**src/rtl/uart_cmd_seq.sv**
```systemverilog
// uart_cmd_seq: buffers a loadable byte sequence and streams it into uart_tx under the rdy/vld handshake
module uart_cmd_seq #(
    parameter int DEPTH       = 64,
    parameter int GAP_CYCLES  = 16,
    parameter int ACK_TIMEOUT = 1024
) (
    input  logic                     clk_i,
    input  logic                     rst_n_i,
    input  logic [7:0]               load_data_i,
    input  logic                     load_vld_i,
    input  logic                     load_clr_i,
    input  logic                     start_i,
    input  logic                     abort_i,
    input  logic                     uart_tx_data_rdy_i,
    output logic [7:0]               uart_tx_data_o,
    output logic                     uart_tx_data_vld_o,
    output logic                     busy_o,
    output logic                     done_o,
    output logic                     err_o,
    output logic                     load_full_o,
    output logic [$clog2(DEPTH):0]   seq_len_o,
    output logic [$clog2(DEPTH):0]   sent_cnt_o
);
    localparam int AW   = $clog2(DEPTH);
    localparam int LW   = AW + 1;
    localparam int CMAX = (ACK_TIMEOUT > GAP_CYCLES) ? ACK_TIMEOUT : GAP_CYCLES;
    localparam int CW   = $clog2(CMAX + 1);

    typedef enum logic [2:0] {IDLE, WAIT_RDY, OFFER, WAIT_ACK, GAP} state_t;

    state_t        r_state, w_state_nxt;
    logic [7:0]    r_mem [DEPTH];
    logic [LW-1:0] r_seq_len, r_rd_ptr, r_sent_cnt;
    logic [CW-1:0] r_cnt, w_cnt_nxt;
    logic          r_err, r_done, r_abort;
    logic          w_done_nxt, w_ld, w_wr, w_start, w_accept, w_timeout, w_abort, w_full, w_gap_end, w_last;

    // loads are blocked in the start cycle so seq_len cannot change under a starting run
    assign w_ld      = r_state == IDLE && !start_i;
    assign w_full    = r_seq_len == LW'(DEPTH);
    assign w_wr      = w_ld && load_vld_i && !load_clr_i && !w_full;
    assign w_start   = r_state == IDLE && start_i && r_seq_len != '0;
    assign w_abort   = abort_i | r_abort;
    assign w_accept  = r_state == WAIT_ACK && !uart_tx_data_rdy_i;
    assign w_timeout = r_state == WAIT_ACK && uart_tx_data_rdy_i && r_cnt == CW'(ACK_TIMEOUT - 1);
    assign w_gap_end = uart_tx_data_rdy_i && r_cnt == CW'(GAP_CYCLES);
    assign w_last    = r_sent_cnt == r_seq_len || w_abort;

    always_comb begin
        w_state_nxt = r_state;
        w_done_nxt  = 1'b0;
        w_cnt_nxt   = '0;
        case (r_state)
            IDLE: begin
                w_state_nxt = w_start ? WAIT_RDY : IDLE;
                w_done_nxt  = start_i && r_seq_len == '0;
            end
            WAIT_RDY: begin
                w_state_nxt = w_abort ? IDLE : uart_tx_data_rdy_i ? OFFER : WAIT_RDY;
                w_done_nxt  = w_abort;
            end
            OFFER: begin
                w_state_nxt = WAIT_ACK;
                w_cnt_nxt   = r_cnt + CW'(1);
            end
            WAIT_ACK: begin
                w_state_nxt = w_accept ? GAP : w_timeout ? IDLE : WAIT_ACK;
                w_done_nxt  = w_timeout;
                w_cnt_nxt   = uart_tx_data_rdy_i ? r_cnt + CW'(1) : '0;
            end
            GAP: begin
                w_state_nxt = !w_gap_end ? GAP : w_last ? IDLE : WAIT_RDY;
                w_done_nxt  = w_gap_end && w_last;
                w_cnt_nxt   = w_gap_end ? '0 : r_cnt + CW'(uart_tx_data_rdy_i);
            end
            default: w_state_nxt = IDLE;
        endcase
    end

    always_ff @(posedge clk_i or negedge rst_n_i) begin
        if (!rst_n_i) begin
            r_state    <= IDLE;
            r_cnt      <= '0;
            r_done     <= 1'b0;
            r_err      <= 1'b0;
            r_abort    <= 1'b0;
            r_seq_len  <= '0;
            r_rd_ptr   <= '0;
            r_sent_cnt <= '0;
        end else begin
            r_state    <= w_state_nxt;
            r_cnt      <= w_cnt_nxt;
            r_done     <= w_done_nxt;
            r_err      <= w_start ? 1'b0 : r_err | w_timeout;
            r_abort    <= w_state_nxt == IDLE ? 1'b0 : r_abort | (abort_i && r_state != IDLE);
            r_seq_len  <= (w_ld && load_clr_i) ? '0 : r_seq_len + LW'(w_wr);
            r_rd_ptr   <= w_start ? '0 : r_rd_ptr + LW'(w_accept);
            r_sent_cnt <= w_start ? '0 : r_sent_cnt + LW'(w_accept);
        end
    end

    always_ff @(posedge clk_i) begin
        if (w_wr) r_mem[r_seq_len[AW-1:0]] <= load_data_i;
    end

    // data follows rd_ptr, which only moves once uart_tx has dropped rdy
    assign uart_tx_data_o     = r_state == IDLE ? 8'h00 : r_mem[r_rd_ptr[AW-1:0]];
    assign uart_tx_data_vld_o = r_state == WAIT_RDY && uart_tx_data_rdy_i && !abort_i;
    assign busy_o             = r_state != IDLE;
    assign done_o             = r_done;
    assign err_o              = r_err;
    assign load_full_o        = w_full;
    assign seq_len_o          = r_seq_len;
    assign sent_cnt_o         = r_sent_cnt;
endmodule

```
**config.mk**
```make
export PLATFORM = ihp-sg13g2
export DESIGN_NAME = uart_cmd_seq
export DESIGN_NICKNAME = d
export VERILOG_FILES = /design/src/rtl/uart_cmd_seq.sv
export SDC_FILE = /design/constraint.sdc
export NUM_CORES = 1
export LEC_CHECK = 0
export BUFFER_PORTS_ARGS = -buffer_cell sg13g2_buf_2
export CORE_MARGIN = 22
export CORE_UTILIZATION = 40
export DETAILED_ROUTE_END_ITERATION = 10
export MAX_ROUTING_LAYER = Metal4
export PLACE_DENSITY = 0.59
export SYNTH_ARGS = -nofsm -noshare
export SYNTH_HDL_FRONTEND = slang
export SYNTH_SLANG_ARGS = --single-unit
```
**constraint.sdc**
```tcl
create_clock -name clk_i -period 3 [get_ports clk_i]
set_input_delay 0.6 -clock clk_i [delete_from_list [all_inputs] [get_ports clk_i]]
set_output_delay 0.6 -clock clk_i [all_outputs]
set_load 0.02 [all_outputs]
```
# ---- Yosys cells after proc, flatten, opt, wreduce, memory -nomap -nowiden
# Memory sizes are Yosys's and may differ from the RTL's.
# Index checks and enable logic that the tools add are counted.
dict set report word_totals {
  ff_bits 38
  ram_bits 512
  out_inout_bits 27
  wordCells 72
  mem_count 1
}
# name words width read_ports rd_clocked_by_memory_dff write_ports line
set mem_list {}
lappend mem_list {r_mem 64 8 1 0 1 32} ;# logic [7:0] r_mem [DEPTH];
dict set report classes {
  add_sub_neg 5
  eq_ne 8
  muxes 20
  bitwise_logic 3
  reduce_logical 27
}
# op count
set op_table {}
lappend op_table {{$pmux 11 s3} 1}
lappend op_table {{$mux 11} 2}
lappend op_table {{$add 7x1->7} 3}
lappend op_table {{$mux 7} 3}
lappend op_table {{$logic_and 1x1->1} 16}
lappend op_table {{$pmux 3 s5} 1}
lappend op_table {{$add 11x1->11} 1}
lappend op_table {{$add 11x1->11 const B} 1}
lappend op_table {{$eq 11x10->1 const B} 1}
lappend op_table {{$eq 11x5->1 const B} 1}
lappend op_table {{$mux 8} 1}
lappend op_table {{$eq 7x7->1} 1}
lappend op_table {{$eq 7x7->1 const B} 1}
lappend op_table {{$logic_not 7->1} 1}
lappend op_table {{$reduce_bool 7->1} 1}
lappend op_table {{$eq 3x2->1 const B} 2}
lappend op_table {{$logic_not 3->1} 2}
lappend op_table {{$mux 1} 6}
lappend op_table {{$mux 2} 3}
lappend op_table {{$mux 3} 2}
lappend op_table {{$logic_not 1->1} 5}
lappend op_table {{$pmux 1 s4} 1}
lappend op_table {{$eq 3x1->1 const B} 1}
lappend op_table {{$eq 3x3->1 const B} 1}
lappend op_table {{3 further kinds} 5}

# ---- Longest topological paths before layout
# Gate-level depths: netlist of the first run.
dict set report depth {
  depth_word 8
  ltp_mapped 10
  ltp_nobuf 6
}

# ---- Least setup slack after synthesis of the first run
# No wires, ideal clock.
dict set report synth_timing {
  path_type {register to output}
  startpoint {register r_rd_ptr[2]}
  endpoint {output port uart_tx_data_o[0]}
  arrival_ns 1.260
  t_required_ns 2.400
  slack_ns 1.140
  path_stages_with_launch 8
  cell_sequence {dfrbpq_1 buf_2 buf_8 buf_2 mux4_1 mux4_1 a22oi_1 nand3_1}
}
dict set report synth_via {
  elab_chain_cells 2
}
# item line
set synth_rtl {}
lappend synth_rtl {{from (decl)} 33} ;# logic [LW-1:0] r_seq_len, r_rd_ptr, r_sent_cnt;
lappend synth_rtl {{from (signal assigned)} 97} ;# r_rd_ptr <= w_start ? '0 : r_rd_ptr + LW'(w_accept);
lappend synth_rtl {{$mem_v2 64x8} n/a}
lappend synth_rtl {{$mux 8} 107} ;# assign uart_tx_data_o = r_state == IDLE ? 8'h00 : r_mem[r_rd_ptr[AW-1:0]];
lappend synth_rtl {{to (decl)} 15} ;# output logic [7:0] uart_tx_data_o,
# No other way between the ends.

# ---- Worst setup path in the final report of the first run
dict set report layout_timing {
  startpoint {register r_rd_ptr[0]}
  endpoint {output port uart_tx_data_o[3]}
}
# Same word-level chain as after synthesis.

==> flow_summary.toml, run 1 <==
[status]
status = "finished, violations left"
violations = "max-fanout violations"

[detailed_routing]
routed_via_density = 6.260
remaining_drc_errors = 0
via_count = 15718
drt_iter0_markers = 696
first_pass_iters = 5
drt_wl_total_um = 95410
wl_per_cell_um = 37.99
ant_nets = 0

[floorplan]
row_count = 92
io_pins = 42
tapCellCount = 0
die_y_um = 392.5
core_um2 = 121000
die_w_um = 392.5
start_util_pct = 40.14
dieArea_um2 = 154100

[synth]
yosysSeqAreaShare_pct = 55.36
synthTopCellsByCount = "mux2_1, dfrbpq_1, mux4_1"
yosys_most_used_dff = "dfrbpq_1"
synth-seq-cells = 549
ys_types = 37
synth_cells = 1862
synth.area.top_cells = "dfrbpq_1, mux2_1, mux4_1, buf_8, buf_4"
synthDominantCellAreaShare_pct = 55.36
yosysMostFrequentCell = "mux2_1"
yosys.area.top_type = "dfrbpq_1"
syn-cell-area_um2 = 48580
post_synth.cell_area_avg_um2 = 26.09
yosysWarnings = 1

[job]
max-cap-violations = 0

[power]
p_leak_nw = 4423
seqPwrFrac_pct = 50.6
p_sw_w = 0.003852
vdd.ir_drop.worst_mv = 5.346
intPower_w = 0.01680
clkPwrFrac_pct = 34.0
power.density_nw_per_um2 = 368.0
p_comb_share_pct = 15.4
p_sw_share_pct = 18.64

[cells_and_area]
diodes = 0
fin_nets = 2516
drive_gt1_share_pct = 9.120
instances_no_fill = 2511
fill_cells = 6626
regArea_um2 = 26900
syn_to_final_growth_pct = 15.57
final_util_pct = 46.40
multiInputGateArea_um2 = 18820

[worst_hold_path]
hold_end = "r_abort"
min_path_type = "reg2reg"
hp-start = "r_abort"
holdPathStages = 2

[global_routing]
grt_pass1_wl_um = 140600
grt_max_degree = 17
grt_pass1_vias = 17457
grt_usage_pct = 11.20
overflow = 0
grt_antenna_before_repair = 0

[placed_design]
gp_congestion = 0.5712
dp_hpwl_um = 70260
port_buffers = 41
dp.cells = 2413

[sta]
worst_slew_pin_slew_ns = 0.9603
fmax_ghz = 0.3606
finalHoldViolCount = 0
drv_slew = 0
clock_skew_ns = 0.01059
relSlewSlack_pct = 61.70
drv_fanout = 1
setup_viol = 0
grt_setup_unrepaired = "no"
tns_ns = 0
fin_crit_sh_pct = 92.44
period_needed_ns = 2.773

[setup_path]
r2r-start = "r_state[1]"
critical_path_class = "reg2out"
cp_max_fo = 8
reg2reg_slack_ns = 0.56
r2r-end = "r_mem[3][6]"
arrival_ns = 2.17
worstRegToRegCells = 7
crit_path_start_kind = "register"
critical_path_required_ns = 2.40
end_kind = "output port"

[clock_network]
cts_buffers = 86
clkSinkCount = 549
clkLatencyLatePin_ns = 0.34
postCtsSetupRepairBufs = 0
clk_path_buf_depth = 3
cts_tree = "done"
cts_root_buffer = "buf_16"
clk_pin_slew_worst_paths_ns = 0.02
htreeDepth = 4
[metrics by stage]
step           total power [W]  setup slack, ns  hold slack [ns]  instance area [µm²]
5_1_grt                0.02119          0.02162           0.3167                56150
4_1_cts                0.02073          0.02839           0.2868                56140
3_3_place_gp           0.01371           0.4210           0.2751                51720
2_1_floorplan          0.01297            1.140           0.2592                52290
3_5_place_dp           0.01372           0.4352           0.2794                51720
6_report               0.02066           0.2269           0.2907                56150
[cells in the final DEF (no fill, tap or decap)]
cell type,n
a21oi_1,21
buf_2,70
nor2b_1,12
buf_8,7
nor2_2,1
mux4_1,131
o21ai_1,25
nor4_1,9
nor3_2,5
dfrbpq_2,3
buf_16,97
nor2_1,63
nor4_2,4
nand3b_1,2
or2_1,6
mux2_1,556
buf_4,10
xnor2_1,13
inv_1,20
nand3_1,20
tiehi,512
and4_1,2
buf_1,172
nor3_1,27
nand2_2,31
dfrbpq_1,546
xor2_1,14
nand2_1,57
or3_1,2
a22oi_1,6
inv_2,1
or4_1,2
and2_1,22
nand2b_1,13
a21o_1,6
and3_1,4
a221oi_1,9
nand4_1,10
[area by class of cell]
type	instances	area share (%)
clock buffers	98	7.878
inverters	21	0.2068
tie cells	512	6.618
multi-input cells	1073	33.52
repair buffers	258	3.865
flip-flops and latches	549	47.91
[logic make-up after synthesis]
kind of cell              Yosys count  synth area share (%)
and+or+nand+nor                   292                 5.479
other                               1               0.01494
buffers and inverters             239                 5.882
xor gates and xnor gates           27                0.8067
AOI/OAI and AO/OA                  67                 1.419
muxes                             687                 31.04
DFF                               549                 55.36
[routing by layer]
metal | routed length [µm] | GRT usage (%) | share of wire [%]
Metal2 | 48830 | 18.91 | 51
Metal3 | 44770 | 13.87 | 47
Metal4 | 1808 | 0.1255 | 1.9
Metal5 | 0 | - | 0
[flip-flops by register name, summed over array words and instances (netlist names)]
signal      count
r_cnt          11
err_o           1
sent_cnt_o      7
r_state         3
r_mem         512
r_rd_ptr        6
done_o          1
seq_len_o       7
r_abort         1
[critical path: stages (launching register included)]
cell and delay [ns]:
dfrbpq_2 0.25, buf_4 0.16, buf_4 0.15, buf_2 0.21, mux4_1 0.25, o21ai_1 0.10, a221oi_1 0.33, a21o_1 0.23
buf_2 0.13
[power by group through the flow]
stage / Sequential, W / Combinational, W / Clock, W
after detailed placement: 0.0105 / 0.00319 / 0
after floorplan: 0.0105 / 0.00251 / 0
after global routing: 0.0105 / 0.00338 / 0.00733
final: 0.0105 / 0.00318 / 0.00702
after CTS: 0.0104 / 0.00320 / 0.00708
after global placement: 0.0105 / 0.00319 / 0
[worst max path at each step]
stage / from / end / slack, ns / cells after the start
floorplan: r_rd_ptr[2] / uart_tx_data_o[0] / 1.14 / 7
global placement: r_rd_ptr[2] / uart_tx_data_o[2] / 0.42 / 8
detailed placement: start_i / r_mem[3][6] / 0.44 / 7
CTS: r_rd_ptr[0] / uart_tx_data_o[7] / 0.03 / 9
global route: r_rd_ptr[0] / uart_tx_data_o[7] / 0.02 / 9
finish: r_rd_ptr[0] / uart_tx_data_o[3] / 0.23 / 8
[repair_timing]
action	in CTS	in global routing
setup endpoints to repair	0	6
hold buffers	0	0
gates resized for setup	0	3
No activity file was read; power rests on OpenSTA's default activity.
==> run 2, diff against run 1 <==
GPL_TIMING_DRIVEN = 0   (was not set)
==> flow_summary.toml, run 2 (synthesized netlist as in run 1, its figures left out) <==
[sta]
fin_crit_sh_pct = 95.91
clock_skew_ns = 0.01813
period_needed_ns = 2.877
fin_hold_ws_ns = 0.2900
tns_ns = 0
drv_slew = 0
fmax_ghz = 0.3476
setup_viol = 0
drv_fanout = 1
relSlewSlack_pct = 80.69
finalHoldViolCount = 0
worst_slew_pin_slew_ns = 0.4843

[setup_path]
arrival_ns = 2.28
critical_path_class = "reg2out"
worstRegToRegCells = 11
r2r-end = "r_mem[43][0]"
r2r-start = "r_state[2]"
critical_path_required_ns = 2.40
end_kind = "output port"
reg2reg_slack_ns = 0.90
crit_path_start_kind = "register"
cp_max_fo = 5

[detailed_routing]
remaining_drc_errors = 0
routed_via_density = 6.490
drt_wl_total_um = 125000
drt_iter0_markers = 1156
wl_per_cell_um = 47.61
first_pass_iters = 7
via_count = 17036
ant_nets = 0

[job]
max-cap-violations = 0

[cells_and_area]
syn_to_final_growth_pct = 21.30
fin_nets = 2630
final_cell_mix = "mux2_1, dfrbpq_1, tiehi"
layout_commonest_cell = "mux2_1"
drive_gt1_share_pct = 13.60
fin_area_um2 = 58930
diodes = 0
largest_reg_flops = 512

[clock_network]
clk_pin_slew_worst_paths_ns = 0.03
htreeDepth = 4
cts_tree = "done"
clkSinkCount = 549
cts_root_buffer = "buf_16"
cts_buffers = 86
clk_path_buf_depth = 3
holdBufCountCts = 0
clkLatencyLatePin_ns = 0.35

[floorplan]
start_util_pct = 40.14
die_y_um = 392.5
die_w_um = 392.5
tapCellCount = 0
io_pins = 42
core_um2 = 121000
dieArea_um2 = 154100
row_count = 92

[global_routing]
grt_antenna_before_repair = 0
overflow = 0
grt_usage_pct = 14.52
grt_max_degree = 17
grt_pass1_vias = 18135
grt_pass1_wl_um = 172800

[placed_design]
placed_area_um2 = 53450
dp_hpwl_um = 95680
gp_congestion = 0.6840
port_buffers = 33

[power]
p_leak_nw = 4324
vdd.ir_drop.worst_mv = 4.660
power.density_nw_per_um2 = 369.8

[worst_hold_path]
min_path_type = "reg2reg"
holdPathStages = 2
hp-start = "r_abort"
hold_end = "r_abort"

[status]
status = "finished, violations left"
violations = "max-fanout violations"
-- run 2: cell types whose count changed in the layout (fill, tap and decap cells not counted), sizes merged --
cell	before	now
buf	356	470
-- run 2: stage by stage --
step | instances | total power [W] | utilization, % | setup slack [ns]
CTS | 2622 | 0.02164 | 48.39 | 0.008275
floorplan | 2373 | 0.01297 | - | 1.140
global placement | 2406 | 0.01408 | 43.46 | 0.2145
detailed placement | 2524 | 0.01439 | 44.16 | -1.440
global route | 2625 | 0.02229 | 48.69 | -0.01641
finish | 2625 | 0.02179 | 48.69 | 0.1228
-- run 2: per-layer routing --
layer,vias to the layer above,wire length (µm),track usage (%)
Metal5,-,0,-
Metal4,0,3240,0.04091
Metal3,413,57200,17.36
Metal2,8321,64540,25.42
Metal1,8302,-,-
-- run 2: timing repair --
action | in CTS | in global routing
endpoints found under the hold margin | 0 | 0
cloned | 0 | 0
setup endpoints to repair | 9 | 7
pin swaps | 5 | 5
gates resized for setup | 125 | 25
setup buffers | 0 | 5
-- run 2: layout make-up --
cell class                 count  area, µm²
inverter                      21      123.4
sequential                   549      26900
timing repair buffer         156       1896
tie                          512       3716
clock buffer                  98       4424
multi-input combinational   1073      18850
buffer                       216       3019
fill                        6473      62090
-- run 2: worst max-delay path by stage --
stage	to	cells past startpoint	start	slack (ns)
5_1_grt	uart_tx_data_o[0]	11	r_rd_ptr[0]	-0.02
4_1_cts	uart_tx_data_o[1]	12	r_rd_ptr[2]	0.008
3_5_place_dp	uart_tx_data_o[0]	13	r_rd_ptr[1]	-1.44
3_3_place_gp	uart_tx_data_o[0]	8	r_rd_ptr[0]	0.21
6_report	uart_tx_data_o[3]	12	r_rd_ptr[1]	0.12
2_1_floorplan	uart_tx_data_o[0]	7	r_rd_ptr[2]	1.14
-- run 2: power breakdown --
part	internal (W)	switching, W
Clock	0.00471	0.00235
Combinational	0.00228	0.00204
Sequential	0.0103	0.000102
-- run 2: critical path, cell delays in order (launching register included) --
cell and delay, ns:
dfrbpq_2 0.20, buf_8 0.09, buf_8 0.09, buf_16 0.08, buf_8 0.09, buf_16 0.08
buf_1 0.36, mux4_1 0.22, mux2_1 0.20, nor3_1 0.13, nor4_1 0.07, a21o_1 0.18
buf_2 0.13
==> run 3, diff against run 2 <==
ABC_CLOCK_PERIOD_IN_PS = 3000   (was not set)
CORE_UTILIZATION = 66   (was 40)
PLACE_DENSITY = 0.89   (was 0.59)
SKIP_CTS_REPAIR_TIMING = 1   (was not set)
==> flow_summary.toml, run 3 (synthesized netlist as in run 1, its figures left out) <==
[power]
intPower_w = 0.01712
seqPwrFrac_pct = 48.5
p_comb_share_pct = 18.9
design_power_total_w = 0.02147
vdd.ir_drop.worst_mv = 16.10
p_sw_share_pct = 20.25
clkPwrFrac_pct = 32.6
p_leak_nw = 1410
p_sw_w = 0.004347
power.density_nw_per_um2 = 367.1

[sta]
grt_setup_unrepaired = "yes"
fmax_ghz = 0.3377
drv_fanout = 1
tns_ns = 0
drv_slew = 0
setup_ws_ns = 0.03905
setup_viol = 0
relSlewSlack_pct = 82.62
finalHoldViolCount = 0
period_needed_ns = 2.961
worst_slew_pin_slew_ns = 0.4358
clock_skew_ns = 0.006530
fin_crit_sh_pct = 98.70

[detailed_routing]
ant_nets = 0
via_count = 18444
first_pass_iters = 5
remaining_drc_errors = 0
metal2_length_um = 58840
drt_wl_total_um = 119700
drt_iter0_markers = 1799
wl_per_cell_um = 45.62
wl_metal3_um = 49230
routed_via_density = 7.032
routed-wl-metal4_um = 11600

[floorplan]
io_pins = 42
tapCellCount = 0
core_um2 = 72780
die_w_um = 315.3
dieArea_um2 = 99420
start_util_pct = 66.75
row_count = 71
die_y_um = 315.3

[status]
status = "finished, violations left"
violations = "max-fanout violations"

[global_routing]
grt_antenna_before_repair = 0
grt_pass1_wl_um = 166100
grt_usage_pct = 21.36
overflow = 0
grt_max_degree = 17
grt_pass1_vias = 18296

[setup_path]
end_kind = "output port"
crit_top_cell = "buf_2"
startpoint = "r_rd_ptr[2]"
cp_max_fo = 8
critical_path_class = "reg2out"
crit_chain = "buf_2, buf_2, buf_2, mux4_1, mux2_1, mux2_2, nand2_1, nand4_1, buf_2"
critical_path_required_ns = 2.40
r2r-start = "r_state[2]"
arrival_ns = 2.36
r2r-end = "r_mem[51][7]"
slowest_delay_ns = 0.34
slowest_stage = "mux4_1"
reg2reg_slack_ns = 0.89
worstRegToRegCells = 11
endpoint = "uart_tx_data_o[2]"
crit_path_start_kind = "register"

[cells_and_area]
final_util_pct = 80.35
final_cell_mix = "mux2_1, dfrbpq_1, tiehi"
diodes = 0
fin_nets = 2628
syn_to_final_growth_pct = 20.38
largest_reg_flops = 512
drive_gt1_share_pct = 13.72
layout_commonest_cell = "mux2_1"
fill_cells = 2291

[job]
max-cap-violations = 0

[worst_hold_path]
min_path_type = "reg2reg"

[clock_network]
htreeDepth = 4
cts_root_buffer = "buf_8"
clkLatencyLatePin_ns = 0.41
cts_tree = "done"
cts_buffers = 86
clk_pin_slew_worst_paths_ns = 0.02
clk_path_buf_depth = 3
clkSinkCount = 549

[placed_design]
port_buffers = 33
gp_congestion = 0.6751
dp_hpwl_um = 87710
preCtsSetupSlack_ns = -1.066
==> run 3: cell types whose count changed in the layout (fill, tap and decap cells not counted), moves of 2 or more <==
cell      previous run  this run
dfrbpq_2             3         1
buf_2               61        70
buf_8               61        69
buf_1              164       160
dfrbpq_1           546       548
buf_16             113        98
==> run 3: through the flow <==
step,cell area [µm²],hold slack (ns),cells
floorplan,52290,0.2592,2373
global placement,52590,0.2719,2406
detailed placement,53450,0.2821,2525
CTS,57860,0.2893,2623
global route,58490,0.3081,2623
finish,58490,0.2871,2623
==> run 3: per-layer routing <==
layer / GRT usage, % / vias up / part of all wire [%]
Metal5: - / - / 0
Metal4: 2.687 / 0 / 9.7
Metal3: 23.07 / 1152 / 41
Metal2: 37.88 / 8995 / 49
Metal1: - / 8297 / -
==> run 3: worst min-delay path by stage <==
stage	start	endpoint	depth (start not counted)
after CTS	r_abort	r_abort	2
after floorplan	r_abort	r_abort	2
final	r_abort	r_abort	2
after detailed placement	r_abort	r_abort	2
after global routing	r_abort	r_abort	2
after global placement	r_abort	r_abort	2
==> run 3: cell type report <==
type | count | area (µm²) | share of cell area [%]
repair buffers | 152 | 1642 | 2.808
inverters | 21 | 125.2 | 0.2141
tie cells | 512 | 3716 | 6.354
clock buffers | 98 | 4402 | 7.526
flip-flops and latches | 549 | 26900 | 45.99
multi-input cells | 1073 | 18850 | 32.23
plain buffers | 218 | 2856 | 4.883
==> run 3: worst max-delay path: cells and delay by family (launching register included) <==
family | cells | cell delay [ns]
buffers and inverters | 4 | 0.77
flip-flops | 1 | 0.18
multiplexers | 3 | 0.66
AND/OR/NAND/NOR | 2 | 0.33
==> run 3: power by group through the flow <==
stage / Clock [W] / Sequential, W / Combinational (W)
2_1_floorplan: 0 / 0.0105 / 0.00251
5_1_grt: 0.00718 / 0.0104 / 0.00419
3_3_place_gp: 0 / 0.0105 / 0.00344
3_5_place_dp: 0 / 0.0105 / 0.00372
6_report: 0.00700 / 0.0104 / 0.00406
4_1_cts: 0.00694 / 0.0104 / 0.00376
